File: src/rtl/trigger_array_pkg.sv
// Shared types for the trigger family: FSM states, coarse modes and HLS actor return codes.
// Return codes are 32-bit; consuming modules resize them to their RET_W.
package TriggerTypes;

    typedef enum logic [3:0] {
        IDLE_STATE  = 4'd0,
        LAUNCH      = 4'd1,
        CHECK       = 4'd2,
        SLEEP       = 4'd3,
        SYNC_LAUNCH = 4'd4,
        SYNC_CHECK  = 4'd5,
        SYNC_WAIT   = 4'd6,
        SYNC_EXEC   = 4'd7
    } state_t;

    typedef enum logic [1:0] {
        MODE_IDLE  = 2'd0,
        MODE_RUN   = 2'd1,
        MODE_SLEEP = 2'd2,
        MODE_SYNC  = 2'd3
    } mode_t;

    localparam logic [31:0] RET_IDLE    = 32'd0;
    localparam logic [31:0] EXECUTED    = 32'd1;
    localparam logic [31:0] TEST_FAILED = 32'd2;
    localparam logic [31:0] WAIT_INPUT  = 32'd3;
    localparam logic [31:0] WAIT_OUTPUT = 32'd4;

    function automatic mode_t state_mode(input state_t s);
        mode_t m;
        case (s)
            LAUNCH, CHECK:                               m = MODE_RUN;
            SLEEP:                                       m = MODE_SLEEP;
            SYNC_LAUNCH, SYNC_CHECK, SYNC_WAIT, SYNC_EXEC: m = MODE_SYNC;
            default:                                     m = MODE_IDLE;
        endcase
        return m;
    endfunction

endpackage

File: src/rtl/trigger_array_fsm.sv
// One actor scheduling FSM with its bounded retry counter. All outputs are
// registered, decoded from the next state so they track the state register exactly.
module trigger_fsm
    import TriggerTypes::*;
#(
    parameter int RET_W       = 32,
    parameter int RETRY_LIMIT = 0,
    parameter int CNT_W       = 8
) (
    input  logic             clk,
    input  logic             rst_n,
    input  logic             ap_start,
    input  logic             ap_idle,
    input  logic             all_sleep,
    input  logic             all_sync,
    input  logic             all_sync_wait,
    input  logic             external_enqueue,
    input  logic [RET_W-1:0] actor_return,
    input  logic             actor_done,
    output logic             actor_start,
    output logic             sleep,
    output logic             sync_wait,
    output logic             sync_exec,
    output logic             idle
);

    localparam logic [RET_W-1:0] EXEC_C  = RET_W'(EXECUTED);
    localparam logic [CNT_W-1:0] LIMIT_C = CNT_W'(RETRY_LIMIT);

    state_t             state_r;
    state_t             state_s;
    logic [CNT_W-1:0]   retry_r;
    logic [CNT_W-1:0]   retry_s;
    logic               is_exec_s;

    assign is_exec_s = (actor_return == EXEC_C);

    // Next-state and retry-counter logic
    always_comb begin
        state_s = state_r;
        retry_s = retry_r;
        case (state_r)
            IDLE_STATE: begin
                if (ap_start && ap_idle) state_s = LAUNCH;
                else                     state_s = IDLE_STATE;
            end
            LAUNCH, CHECK: begin
                if (!actor_done) begin
                    state_s = CHECK;
                end else if (is_exec_s || external_enqueue) begin
                    state_s = LAUNCH;
                    retry_s = {CNT_W{1'b0}};
                end else if (retry_r != LIMIT_C) begin
                    // retry_r never exceeds LIMIT_C, so != is the "below limit" test
                    state_s = LAUNCH;
                    retry_s = retry_r + CNT_W'(1);
                end else begin
                    state_s = SLEEP;
                    retry_s = {CNT_W{1'b0}};
                end
            end
            SLEEP: begin
                if (all_sleep)             state_s = SYNC_LAUNCH;
                else if (external_enqueue) state_s = LAUNCH;
                else                       state_s = SLEEP;
            end
            SYNC_LAUNCH, SYNC_CHECK: begin
                if (!actor_done)    state_s = SYNC_CHECK;
                else if (is_exec_s) state_s = SYNC_EXEC;
                else                state_s = SYNC_WAIT;
            end
            SYNC_WAIT: begin
                if (all_sync && all_sync_wait) state_s = IDLE_STATE;
                else if (all_sync)             state_s = LAUNCH;
                else                           state_s = SYNC_WAIT;
            end
            SYNC_EXEC: begin
                if (all_sync) state_s = LAUNCH;
                else          state_s = SYNC_EXEC;
            end
            default: begin
                state_s = IDLE_STATE;
                retry_s = {CNT_W{1'b0}};
            end
        endcase
    end

    // State, retry counter and decoded status flags
    always_ff @(posedge clk or negedge rst_n) begin
        if (!rst_n) begin
            state_r     <= IDLE_STATE;
            retry_r     <= {CNT_W{1'b0}};
            actor_start <= 1'b0;
            sleep       <= 1'b0;
            sync_wait   <= 1'b0;
            sync_exec   <= 1'b0;
            idle        <= 1'b1;
        end else begin
            state_r     <= state_s;
            retry_r     <= retry_s;
            actor_start <= (state_s == LAUNCH) || (state_s == SYNC_LAUNCH);
            sleep       <= (state_mode(state_s) == MODE_SLEEP);
            sync_wait   <= (state_s == SYNC_WAIT);
            sync_exec   <= (state_s == SYNC_EXEC);
            idle        <= (state_mode(state_s) == MODE_IDLE);
        end
    end

endmodule

File: src/rtl/trigger_array.sv
// Schedules NUM_ACTORS HLS actors from one ap_start/ap_done handshake with shared sleep/sync votes.
// Optional profiling counters (fire_count, sync_rounds) are built when TRIGGER_ARRAY_PROFILE_EN is defined.
module trigger_array
    import TriggerTypes::*;
#(
    parameter int NUM_ACTORS  = 4,
    parameter int RET_W       = 32,
    parameter int RETRY_LIMIT = 0,
    parameter int CNT_W       = 8
) (
    input  logic                        ap_clk,
    input  logic                        ap_rst_n,
    input  logic                        ap_start,
    output logic                        ap_done,
    output logic                        ap_ready,
    output logic                        ap_idle,
    input  logic [NUM_ACTORS-1:0]       external_enqueue,
    input  logic [NUM_ACTORS*RET_W-1:0] actor_return,
    input  logic [NUM_ACTORS-1:0]       actor_done,
    input  logic [NUM_ACTORS-1:0]       actor_ready,
    input  logic [NUM_ACTORS-1:0]       actor_idle,
    output logic [NUM_ACTORS-1:0]       actor_start,
    output logic [NUM_ACTORS-1:0]       sleep_vec,
    output logic [NUM_ACTORS-1:0]       sync_vec
`ifdef TRIGGER_ARRAY_PROFILE_EN
    ,
    output logic [NUM_ACTORS*32-1:0]    fire_count,
    output logic [15:0]                 sync_rounds
`endif
);

    logic [NUM_ACTORS-1:0] wait_vec_s;
    logic [NUM_ACTORS-1:0] exec_vec_s;
    logic [NUM_ACTORS-1:0] idle_vec_s;
    logic                  all_sleep_s;
    logic                  all_sync_s;
    logic                  all_sync_wait_s;
    logic                  unused_inputs_s;

    assign unused_inputs_s = ^{actor_ready, actor_idle};

    assign all_sleep_s     = &sleep_vec;
    assign all_sync_s      = &(wait_vec_s | exec_vec_s);
    assign all_sync_wait_s = &wait_vec_s;
    assign sync_vec        = wait_vec_s | exec_vec_s;
    assign ap_idle         = &idle_vec_s;
    // Every actor sits in SYNC_WAIT for exactly one cycle before the joint return to idle
    assign ap_done         = all_sync_wait_s;
    assign ap_ready        = all_sync_wait_s;

    for (genvar i = 0; i < NUM_ACTORS; i++) begin : g_actor
        trigger_fsm #(
            .RET_W       (RET_W),
            .RETRY_LIMIT (RETRY_LIMIT),
            .CNT_W       (CNT_W)
        ) u_fsm (
            .clk              (ap_clk),
            .rst_n            (ap_rst_n),
            .ap_start         (ap_start),
            .ap_idle          (ap_idle),
            .all_sleep        (all_sleep_s),
            .all_sync         (all_sync_s),
            .all_sync_wait    (all_sync_wait_s),
            .external_enqueue (external_enqueue[i]),
            .actor_return     (actor_return[i*RET_W +: RET_W]),
            .actor_done       (actor_done[i]),
            .actor_start      (actor_start[i]),
            .sleep            (sleep_vec[i]),
            .sync_wait        (wait_vec_s[i]),
            .sync_exec        (exec_vec_s[i]),
            .idle             (idle_vec_s[i])
        );
    end

`ifdef TRIGGER_ARRAY_PROFILE_EN
    localparam logic [RET_W-1:0] EXEC_C = RET_W'(EXECUTED);

    logic        start_accept_s;
    logic [31:0] fire_cnt_r [NUM_ACTORS];

    assign start_accept_s = ap_start && ap_idle;

    for (genvar i = 0; i < NUM_ACTORS; i++) begin : g_prof
        // Saturating per-actor count of EXECUTED completions in the current run
        always_ff @(posedge ap_clk or negedge ap_rst_n) begin
            if (!ap_rst_n) begin
                fire_cnt_r[i] <= 32'd0;
            end else if (start_accept_s) begin
                fire_cnt_r[i] <= 32'd0;
            end else if (actor_done[i] && (actor_return[i*RET_W +: RET_W] == EXEC_C)
                         && (fire_cnt_r[i] != 32'hFFFF_FFFF)) begin
                fire_cnt_r[i] <= fire_cnt_r[i] + 32'd1;
            end else begin
                fire_cnt_r[i] <= fire_cnt_r[i];
            end
        end
        assign fire_count[i*32 +: 32] = fire_cnt_r[i];
    end

    // all_sleep is the single cycle in which every actor enters SYNC_LAUNCH
    always_ff @(posedge ap_clk or negedge ap_rst_n) begin
        if (!ap_rst_n) begin
            sync_rounds <= 16'd0;
        end else if (start_accept_s) begin
            sync_rounds <= 16'd0;
        end else if (all_sleep_s && (sync_rounds != 16'hFFFF)) begin
            sync_rounds <= sync_rounds + 16'd1;
        end else begin
            sync_rounds <= sync_rounds;
        end
    end
`endif

endmodule

File: config.mk
export PLATFORM = ihp-sg13g2
export DESIGN_NAME = trigger_array
export DESIGN_NICKNAME = d
export VERILOG_FILES = /design/src/rtl/trigger_array_pkg.sv /design/src/rtl/trigger_array_fsm.sv /design/src/rtl/trigger_array.sv
export SDC_FILE = /design/constraint.sdc
export NUM_CORES = 1
export LEC_CHECK = 0
export BUFFER_PORTS_ARGS = -buffer_cell sg13g2_buf_2
export CAP_MARGIN = 20
export CORE_ASPECT_RATIO = 0.5
export CORE_MARGIN = 24
export CORE_UTILIZATION = 55
export CTS_CLUSTER_SIZE = 4
export DETAILED_ROUTE_END_ITERATION = 8
export MAX_ROUTING_LAYER = Metal4
export PLACE_DENSITY = 0.91
export SLEW_MARGIN = 10
export SYNTH_ARGS = -nofsm -noshare
export SYNTH_HDL_FRONTEND = slang
export SYNTH_SLANG_ARGS = --single-unit
File: constraint.sdc
create_clock -name ap_clk -period 2.7 [get_ports ap_clk]
set_input_delay 0.405 -clock ap_clk [delete_from_list [all_inputs] [get_ports ap_clk]]
set_output_delay 0.405 -clock ap_clk [all_outputs]
set_load 0.01 [all_outputs]
==> results of run 1 <==
-- layout make-up --
| cell class | instances | area (um2) | share of cell area, % |
|---|---|---|---|
| inverters | 17 | 92.5 | 1.06 |
| repair buffers | 169 | 1500 | 17.2 |
| clock buffers | 17 | 749 | 8.58 |
| flip-flops and latches | 64 | 3140 | 35.9 |
| multi-input cells | 316 | 3260 | 37.3 |
-- registers in the layout, indices dropped and copies added (netlist names) --
signal	flops
g_actor.u_fsm.sync_exec	4
g_actor.u_fsm.actor_start	4
g_actor.u_fsm.sleep	4
g_actor.u_fsm.state_r	12
g_actor.u_fsm.idle	4
g_actor.u_fsm.retry_r	32
g_actor.u_fsm.sync_wait	4
-- worst min-delay path, delay by kind of cell (launching register included) --
| kind | cells | cell delay, ns |
|---|---|---|
| DFF | 1 | 0.18 |
| AOI/OAI and AO/OA | 1 | 0.05 |
| buffers and inverters | 1 | 0.04 |
-- through the flow --
stage / total power, mW / instance area, um2 / instances / hold WS (ns)
after global routing: 3.99 / 8740 / 583 / 0.321
after detailed placement: 2.59 / 7990 / 566 / 0.296
after floorplan: 2.40 / 6800 / 430 / 0.275
after global placement: 2.55 / 7990 / 566 / 0.296
after CTS: 3.83 / 8740 / 583 / 0.303
final: 3.83 / 8740 / 583 / 0.303
-- worst max-delay path by stage --
stage	startpoint	endpoint	slack (ns)	cells past startpoint
after floorplan	actor_done[0]	g_actor[0].u_fsm.retry_r[7]	1.36	7
after global routing	g_actor[3].u_fsm.sleep	g_actor[1].u_fsm.sync_wait	1.10	5
after global placement	actor_done[2]	g_actor[2].u_fsm.retry_r[7]	1.17	7
after CTS	g_actor[3].u_fsm.sleep	g_actor[0].u_fsm.idle	1.25	7
final	g_actor[3].u_fsm.sleep	g_actor[1].u_fsm.sync_wait	1.24	5
after detailed placement	actor_return[104]	g_actor[3].u_fsm.actor_start	1.12	7
-- report_power, final --
group	total, mW	internal, mW	switching [mW]
combinational	0.881	0.394	0.487
sequential	1.73	1.60	0.137
clock	1.22	0.884	0.333
total	3.83	2.88	0.957
-- cell families after synthesis --
logic type	count (synthesis)
xor+xnor	31
flops	64
buf+inv	50
mux	1
compound gates	47
simple gates	237
-- metal layers --
layer / vias to the layer above / wire [um]
Metal1: 1862 / -
Metal3: 142 / 7390
Metal4: 0 / 805
Metal2: 1619 / 8610
Metal5: - / 0
-- Yosys cell counts (all sizes together) --
cell type	number	area, um2
or3	2	25.4
inv	17	92.5
nor2	48	356
a22oi	1	10.8
and2	12	109
and3	8	102
a221oi	2	29.0
nand2b	9	81.6
xor2	18	261
dfrbpq	64	3140
nand4	16	174
and4	11	161
nor3	14	163
o21ai	21	191
mux2	1	18.1
or2	10	92.5
xnor2	13	189
or4	3	43.5
nand3b	6	76.2
nor4	40	457
nor2b	10	94.3
a21o	7	88.9
buf	33	316
nand3	18	163
nand2	30	218
a21oi	16	151
==> results.md, run 1 <==
- Outcome: finished with violations
- Failing checks: fanout limit
- Max FO, Critical Path: 8
- NumNets Final: about 730
- Synthesized area: 6800 um2
- Slowest cell on the critical path: nand4_1
- HP Start: g_actor[0].u_fsm.retry_r[0]
- Pleak: 267 nW
- Place WS: 1.12 ns
- Pwr Density: 439 nW/um2
- Vias in the first global route: 3,655
- Setup CP Type: flop to flop
- Share of cells above drive strength 1: 31.6%
- Setup ws final: 1.24 ns
- Xor and xnor fraction of the mapped netlist area: 6.62%
- Antenna-violating nets left: 0
- Fin Clk Skew: between 0.005 and 0.006 ns
- Ports: 162
- Clk Latency, worst-skew pair: 0.29 ns
- Setup repair bufs after CTS: 0
- Compound-cell area share of the yosys netlist: 6.91%
- WP data arrival: 1.60 ns
- Peak supply drop: 3.93 mV
- Final slew viol count: 0
- Number of detailed-route iterations in the first pass: 5
- Pins over their fanout limit: 1
- Reg clk slew, reported paths: 0.03 ns
- Vias: ~3,600
- Placer Congestion: 0.775
- Hold Path Class: flop to flop
- Metal2 Usage GRT: a little over a fifth
- Root Buffer: buf_8
- Max stage delay on crit path: 0.41 ns
- Final Core Density: 73.6%
- DRT Wirelength: about 17,000 um
- Die area: 26,000 um2
- Crit path cell chain: nand4_1 > o21ai_1 > nand3_1 > or2_1 > nor3_1
- Hold Path Sink: g_actor[0].u_fsm.retry_r[0]
- Max Freq: 687 MHz
- Least-Margin Pin Slew: 0.456 ns
- # Taps: 0
- Avg Inst Size Synth: 15.8 um2
- Critical Path Source Type: flop
- Clk buf depth: 2
- Starting Density: a little under three fifths
- Worst Path Buf+Inv: 0
- R2r endpoint: g_actor[1].u_fsm.sync_wait
- Die width: 205 um
- CTS Sinks: 64
- Worst r2r path cells: 5
- Largest net degree at the start of global routing: 17
- Metal3 Resource Use GR: roughly 13%
- I/O Buffers: 153
- Most frequent cells in the layout: buf_2 (153), dfrbpq_1 (64), nor2_1 (46), nor4_1 (38), nand2_1 (30)
- Crit share post-route: 53.9%
- Synthesis-to-layout area growth: 28.5%
- WL/cell: just under 30 um
- First-pass GRT wire length: 25,200 um
- Setup TNS: 0 ns
- Final min period: 1.46 ns
- CTS tree: done
- Reg-to-reg startpoint: g_actor[3].u_fsm.sleep
- CP required: 2.85 ns
- Commonest non-fill, non-tap cell in the layout: buf_2
- ANT cells: 0
- CTS resizes: 0
- Total number of yosys warnings: 1
- Max-Cap Viols: 0
- Cts hold-fix bufs: 0
- Most used routing layer: Metal2
- Synth unique cells: 38
- Crit end category: flop
- Fin. Hold Viols: 0
- Final HPWL DP: approximately 13,000 um
- Fillers: 499
- CTS Buf Count: 17
- Mapped Cells: 430
- Via/cell ratio: 6.21
- Post-synthesis simple-gate area fraction: 34.1%
- #FFs+latches synth: 64
- Core ar.: 11,900 um2
- GRT overflow: 0
- Total GRT Usage: 12.0%
- Slew headroom: 81.8%
- # DRC: 0
- Seq/Total Area, Yosys: 46.1%
- Iteration-0 DRC Markers: 263
- Core Rows: 20
- Post-synthesis mux area share: 0.267%
- Unrepaired setup endpoints after global routing: false
- Die Height: 127 um
- Delay-heaviest family, CP: simple AND/OR/NAND/NOR gates
- Final setup violation count: 0
- CTS HTree Levels: 4
- Syn nets: 577
- R2r setup slk: 1.24 ns
- Antenna violations before repair: 0
- GR Util Metal4: 0.451%
- Worst hold path depth: 2
- Largest family of logic cells by synthesized area: simple AND/OR/NAND/NOR gates
Note: power is estimated with default switching activity, not from simulation.
==> run 2, diff against run 1 <==
- CORE_UTILIZATION: 55 -> 51
- PLACE_DENSITY: 0.91 -> 0.86
- clock period: 2.7 -> 1.4 ns (I/O delays scaled with it)
==> results.md, run 2 (same netlist as run 1, synthesis figures left out) <==
- Failing checks: fanout limit
- CTS tree: done
- CP required: 1.56 ns (-1.29 ns)
- Pwr Density: 837 nW/um2 (+91%)
- Die width: 211 um (+2.9%)
- Largest net degree at the start of global routing: 17 (unchanged)
- Antenna violations before repair: 0 (unchanged)
- DRT Wirelength: 16,300 um (-3.2%)
- Metal3 Routed Length: 7480 um (+1.2%)
- Starting Density: 55.1% (-2.2 points)
- CTS Sinks: 64 (unchanged)
- Crit share post-route: 94.0% (+40 points)
- Via/cell ratio: 5.98 (-3.8%)
- Slew headroom: 89.6% (+7.8 points)
- Ports: 162 (unchanged)
- Max reg flops: 32 (unchanged)
- Setup repair bufs after CTS: 0 (unchanged)
- Vias in the first global route: 3,597 (-1.6%)
- Iteration-0 DRC Markers: 267 (+1.5%)
- Max Freq: 760 MHz (+11%)
- R2r setup slk: 0.08 ns (-1.16 ns)
- Clk buf depth: 2 (unchanged)
- WP data arrival: 1.48 ns (-0.12 ns)
- Setup ws final: 0.0842 ns (-1.16 ns)
- Die Height: 130 um (+2.4%)
- Root Buffer: buf_8
- Post-route design area: 8810 um2 (+0.89%)
- Largest regs: g_actor.u_fsm.retry_r x32, g_actor.u_fsm.state_r x12
- I/O Buffers: 153 (unchanged)
- Final setup violation count: 0 (unchanged)
- Crit end category: flop
- Core ar.: 12,300 um2 (+4.0%)
- Outcome: finished with violations
- # DRC: 0 (unchanged)
- Reg clk slew, reported paths: 0.03 ns (about the same)
- Number of detailed-route iterations in the first pass: 4 (-1)
- Place WS: 0.0640 ns (-1.05 ns)
- Total GRT Usage: 10.6% (-1.3 points)
- Final HPWL DP: 13,200 um (+0.70%)
- Most frequent cells in the layout: buf_2 (156), dfrbpq_1 (64), nor2_1 (46), nor4_1 (38), nand2_1 (30)
- GRT overflow: 0 (unchanged)
- Max-Cap Viols: 0 (unchanged)
- Peak supply drop: 13.2 mV (+230%)
- NumNets Final: 742 (+1.4%)
- Max FO, Critical Path: 7 (-1)
- Post-place instance area: 8070 um2 (+0.98%)
- Unrepaired setup endpoints after global routing: false
- # Taps: 0 (unchanged)
- Placer Congestion: 0.798 (+3.0%)
- CTS resizes: 0 (unchanged)
- Final min period: 1.32 ns (-0.140 ns)
- Cts hold-fix bufs: 0 (unchanged)
- Final slew viol count: 0 (unchanged)
- First-pass GRT wire length: 24,400 um (-3.1%)
- Fin. Hold Viols: 0 (unchanged)
- Commonest non-fill, non-tap cell in the layout: buf_2
- Pleak: 290 nW (+8.5%)
- Synthesis-to-layout area growth: 29.7%
- Setup TNS: 0 ns (unchanged)
- Top reg by flops: g_actor.u_fsm.retry_r
- CTS Buf Count: 17 (unchanged)
- Pins over their fanout limit: 1 (unchanged)
- ANT cells: 0 (unchanged)
- Least-Margin Pin Slew: 0.261 ns (-0.195 ns)
- Critical Path Source Type: flop
- WL/cell: 27.4 um (-4.9%)
- Metal2 WL: 8310 um (-3.5%)
- Clk Latency, worst-skew pair: 0.29 ns (about the same)
- Die area: 27,400 um2 (+5.4%)
- Share of cells above drive strength 1: 31.5% (about the same)
- Antenna-violating nets left: 0 (unchanged)
- CTS HTree Levels: 4 (unchanged)
- Vias: 3,544 (-2.2%)
- Setup CP Type: flop to flop
- Hold Path Class: primary input to asynchronous set/reset pin
- Fin Clk Skew: 0.00395 ns (-0.00169 ns)
- Metal4 wire len: 469 um (-42%)
- Core Rows: 20 (unchanged)
==> run 2: changes by cell type in the layout (fill, tap and decap cells not counted), sizes merged <==
cell and change:
buf +10
==> run 2: per-stage QoR <==
| step | power [mW] | hold slack, ns | util (%) | std cells |
|---|---|---|---|---|
| after floorplan | 4.63 | 0.275 | - | 430 |
| after global placement | 4.97 | 0.292 | 65.4 | 576 |
| after detailed placement | 5.02 | 0.300 | 65.4 | 576 |
| after CTS | 7.40 | 0.104 | 71.4 | 593 |
| after global routing | 7.69 | 0.0881 | 71.4 | 593 |
| final | 7.38 | 0.106 | 71.4 | 593 |
==> run 2: path summary, 6_finish.rpt <==
kind,from,endpoint,depth (start not counted)
setup / recovery,g_actor[2].u_fsm.sync_wait,g_actor[1].u_fsm.actor_start,6
hold / removal,ap_rst_n,g_actor[3].u_fsm.state_r[0],1
setup reg to reg,g_actor[2].u_fsm.sync_wait,g_actor[1].u_fsm.actor_start,6
hold reg to reg,g_actor[0].u_fsm.retry_r[0],g_actor[0].u_fsm.retry_r[0],2
max in group asynchronous,ap_rst_n,g_actor[0].u_fsm.retry_r[0],3
min in group ap_clk,actor_done[2],g_actor[2].u_fsm.retry_r[0],3
==> run 2: power by group <==
part	internal [mW]	switching (mW)	total, mW
clock network	1.70	0.631	2.34
logic	0.780	0.941	1.72
registers	3.08	0.241	3.32
total	5.56	1.81	7.38
==> run 2: routing by layer <==
| layer | track usage [%] | share of wire [%] |
|---|---|---|
| Metal3 | 12.6 | 46 |
| Metal5 | - | 0 |
| Metal4 | 0.252 | 2.9 |
| Metal2 | 18.5 | 51 |
==> run 2: final cells by class <==
cell class,count,area (um2)
fill,552,3520
multi-input combinational,316,3260
sequential,64,3140
timing repair buffer,179,1580
clock buffer,17,749
inverter,17,92.5
==> run 2: worst max-delay path, cell delays in order, from the launching register on <==
cell and delay, ns:
dfrbpq_1 0.19, or2_1 0.13, and4_1 0.28, nand3_1 0.18, a22oi_1 0.18, nand3_1 0.14, a21oi_1 0.09
==> run 3, diff against run 2 <==
- CORE_UTILIZATION: 51 -> 46
- PLACE_DENSITY: 0.86 -> 0.82
- clock period: 1.4 -> 1.2 ns (I/O delays scaled with it)
==> results.md, run 3 (same netlist as run 1, synthesis figures left out) <==
- Outcome: finished with violations
- Failing checks: fanout limit
- Worst hold path depth: 3
- Critical Path Source Type: flop
- Metal4 wire len: 354 um (-25%)
- Vias in the first global route: 3,771 (+4.8%)
- Iteration-0 DRC Markers: 179 (-33%)
- Crit share post-route: 98.1% (+4.1 points)
- Pwr Density: 964 nW/um2 (+15%)
- Pleak: 386 nW (+33%)
- Delay-heaviest family, CP: simple AND/OR/NAND/NOR gates
- Unrepaired setup endpoints after global routing: true
- Die Height: 134 um (+3.3%)
- Power Total: 8.94 mW (+21%)
- Synthesis-to-layout area growth: 36.3%
- WP data arrival: 1.35 ns (-0.13 ns)
- Final Core Density: 64.8% (-6.6 points)
- Final slew viol count: 0 (unchanged)
- Total GRT Usage: 10.2% (-0.40 points)
- Antenna-violating nets left: 0 (unchanged)
- Vias: 3,721 (+5.0%)
- Core ar.: 14,300 um2 (+16%)
- Final setup violation count: 0 (unchanged)
- Largest regs: g_actor.u_fsm.retry_r x32, g_actor.u_fsm.state_r x12
- Pins over their fanout limit: 1 (unchanged)
- Max-Cap Viols: 0 (unchanged)
- Starting Density: 47.6% (-7.5 points)
- First-pass GRT wire length: 24,700 um (+1.1%)
- Hold Path Sink: g_actor[2].u_fsm.retry_r[0]
- CTS Sinks: 64 (unchanged)
- Setup CP Type: flop to flop
- Max reg flops: 32 (unchanged)
- Share of cells above drive strength 1: 33.3% (+1.8 points)
- R2r setup slk: 0.02 ns (-0.06 ns)
- Final HPWL DP: 13,200 um (+0.12%)
- CP required: 1.37 ns (-0.19 ns)
- CTS Buf Count: 17 (unchanged)
- Metal2 WL: 8580 um (+3.3%)
- GRT overflow: 0 (unchanged)
- Setup TNS: 0 ns (unchanged)
- Least-Margin Pin Slew: 0.236 ns (-0.0246 ns)
- Clk buf depth: 2 (unchanged)
- Hold Path Class: primary input to flop
- Reg clk slew, reported paths: 0.03 ns (about the same)
- Metal3 Routed Length: 7560 um (+1.1%)
- Worst Path Buf+Inv: 0 (unchanged)
- Fin Clk Skew: 0.00771 ns (+0.00376 ns)
- Largest net degree at the start of global routing: 17 (unchanged)
- Slew headroom: 90.6% (+0.98 points)
- Final min period: 1.18 ns (-0.139 ns)
- Max Freq: 850 MHz (+12%)
- Slowest cell on the critical path: and4_2
- Peak supply drop: 13.9 mV (+5.8%)
- Crit end category: flop
- HP Start: actor_done[2]
- Number of detailed-route iterations in the first pass: 4 (unchanged)
- CTS HTree Levels: 4 (unchanged)
- Antenna violations before repair: 0 (unchanged)
- Die width: 220 um (+4.1%)
- Most frequent cells in the layout: buf_2 (166), dfrbpq_1 (60), buf_1 (58), nor2_1 (45), nor4_1 (38)
- NumNets Final: 791 (+6.6%)
- WL/cell: 25.7 um (-6.3%)
- Reg-to-reg startpoint: g_actor[0].u_fsm.sync_wait
- Fin. Hold Viols: 0 (unchanged)
- # Taps: 0 (unchanged)
- Max FO, Critical Path: 7 (unchanged)
- Core Rows: 22 (+10%)
- Top reg by flops: g_actor.u_fsm.retry_r
- Worst r2r path cells: 6 (unchanged)
- Ports: 162 (unchanged)
- Commonest non-fill, non-tap cell in the layout: buf_2
- Max stage delay on crit path: 0.26 ns (-0.02 ns)
- Die area: 29,500 um2 (+7.6%)
- I/O Buffers: 153 (unchanged)
- Placer Congestion: 0.770 (-3.5%)
- Clk Latency, worst-skew pair: 0.29 ns (about the same)
- Root Buffer: buf_8
- # DRC: 0 (unchanged)
- DRT Wirelength: 16,500 um (+1.5%)
- ANT cells: 0 (unchanged)
- CTS tree: done
- R2r endpoint: g_actor[3].u_fsm.actor_start
- Crit path cell chain: or2_1 > and4_2 > and3_1 > a221oi_1 > nor2_1 > a21o_1
- Via/cell ratio: 5.80 (-3.0%)
==> run 3: changes by cell type in the layout (fill, tap and decap cells not counted), sizes merged <==
cell / delta
buf: +49
==> run 3: how the worst max path moves through the flow <==
stage | from | end | slack (ns) | cells past startpoint
after floorplan | g_actor[2].u_fsm.state_r[0] | g_actor[2].u_fsm.retry_r[7] | 0.01 | 7
after detailed placement | actor_return[124] | g_actor[3].u_fsm.retry_r[6] | -0.18 | 9
after CTS | g_actor[1].u_fsm.sleep | g_actor[2].u_fsm.idle | 0.003 | 7
final | g_actor[0].u_fsm.sync_wait | g_actor[3].u_fsm.actor_start | 0.02 | 6
after global routing | g_actor[3].u_fsm.sync_wait | g_actor[0].u_fsm.sync_wait | -0.05 | 10
after global placement | actor_return[124] | g_actor[3].u_fsm.retry_r[5] | -0.15 | 9
==> run 3: area by class of cell <==
class / instances / area, um2
Timing Repair Buffer: 228 / 1990
Multi-Input combinational cell: 316 / 3290
Fill cell: 702 / 5020
Clock buffer: 17 / 749
Inverter: 17 / 94.3
Sequential cell: 64 / 3140
==> run 3: layer usage <==
layer	vias to the layer above	track usage, %	share of wire (%)
Metal1	1987	-	-
Metal2	1665	18.0	52
Metal3	69	12.2	46
Metal4	0	0	2.1
Metal5	-	-	0
==> run 3: power breakdown <==
part	switching, mW	total, mW	internal [mW]
combinational	1.27	2.40	1.13
clock	0.733	2.72	1.99
sequential	0.217	3.82	3.60
total	2.22	8.94	6.72
==> run 3: through the flow <==
stage / hold slack (ns) / cell area [um2] / cells / worst slack [ns]
final: 0.119 / 9270 / 642 / 0.0232
after global routing: 0.122 / 9270 / 642 / -0.0479
after CTS: 0.103 / 9140 / 631 / 0.00287
after detailed placement: 0.301 / 8380 / 614 / -0.184
after global placement: 0.299 / 8370 / 612 / -0.153
after floorplan: 0.275 / 6800 / 430 / 0.00987
==> run 3: timing repair <==
| item | in CTS | in global routing |
|---|---|---|
| pin swaps | 1 | 18 |
| setup endpoints to repair | 3 | 24 |
| gates resized for setup | 1 | 19 |
| setup buffers | 0 | 11 |
| hold buffers | 0 | 0 |
==> run 3: worst min-delay path: stages <==
cell and delay, ns:
buf_2 0.08, nand3_1 0.04, a21oi_1 0.06
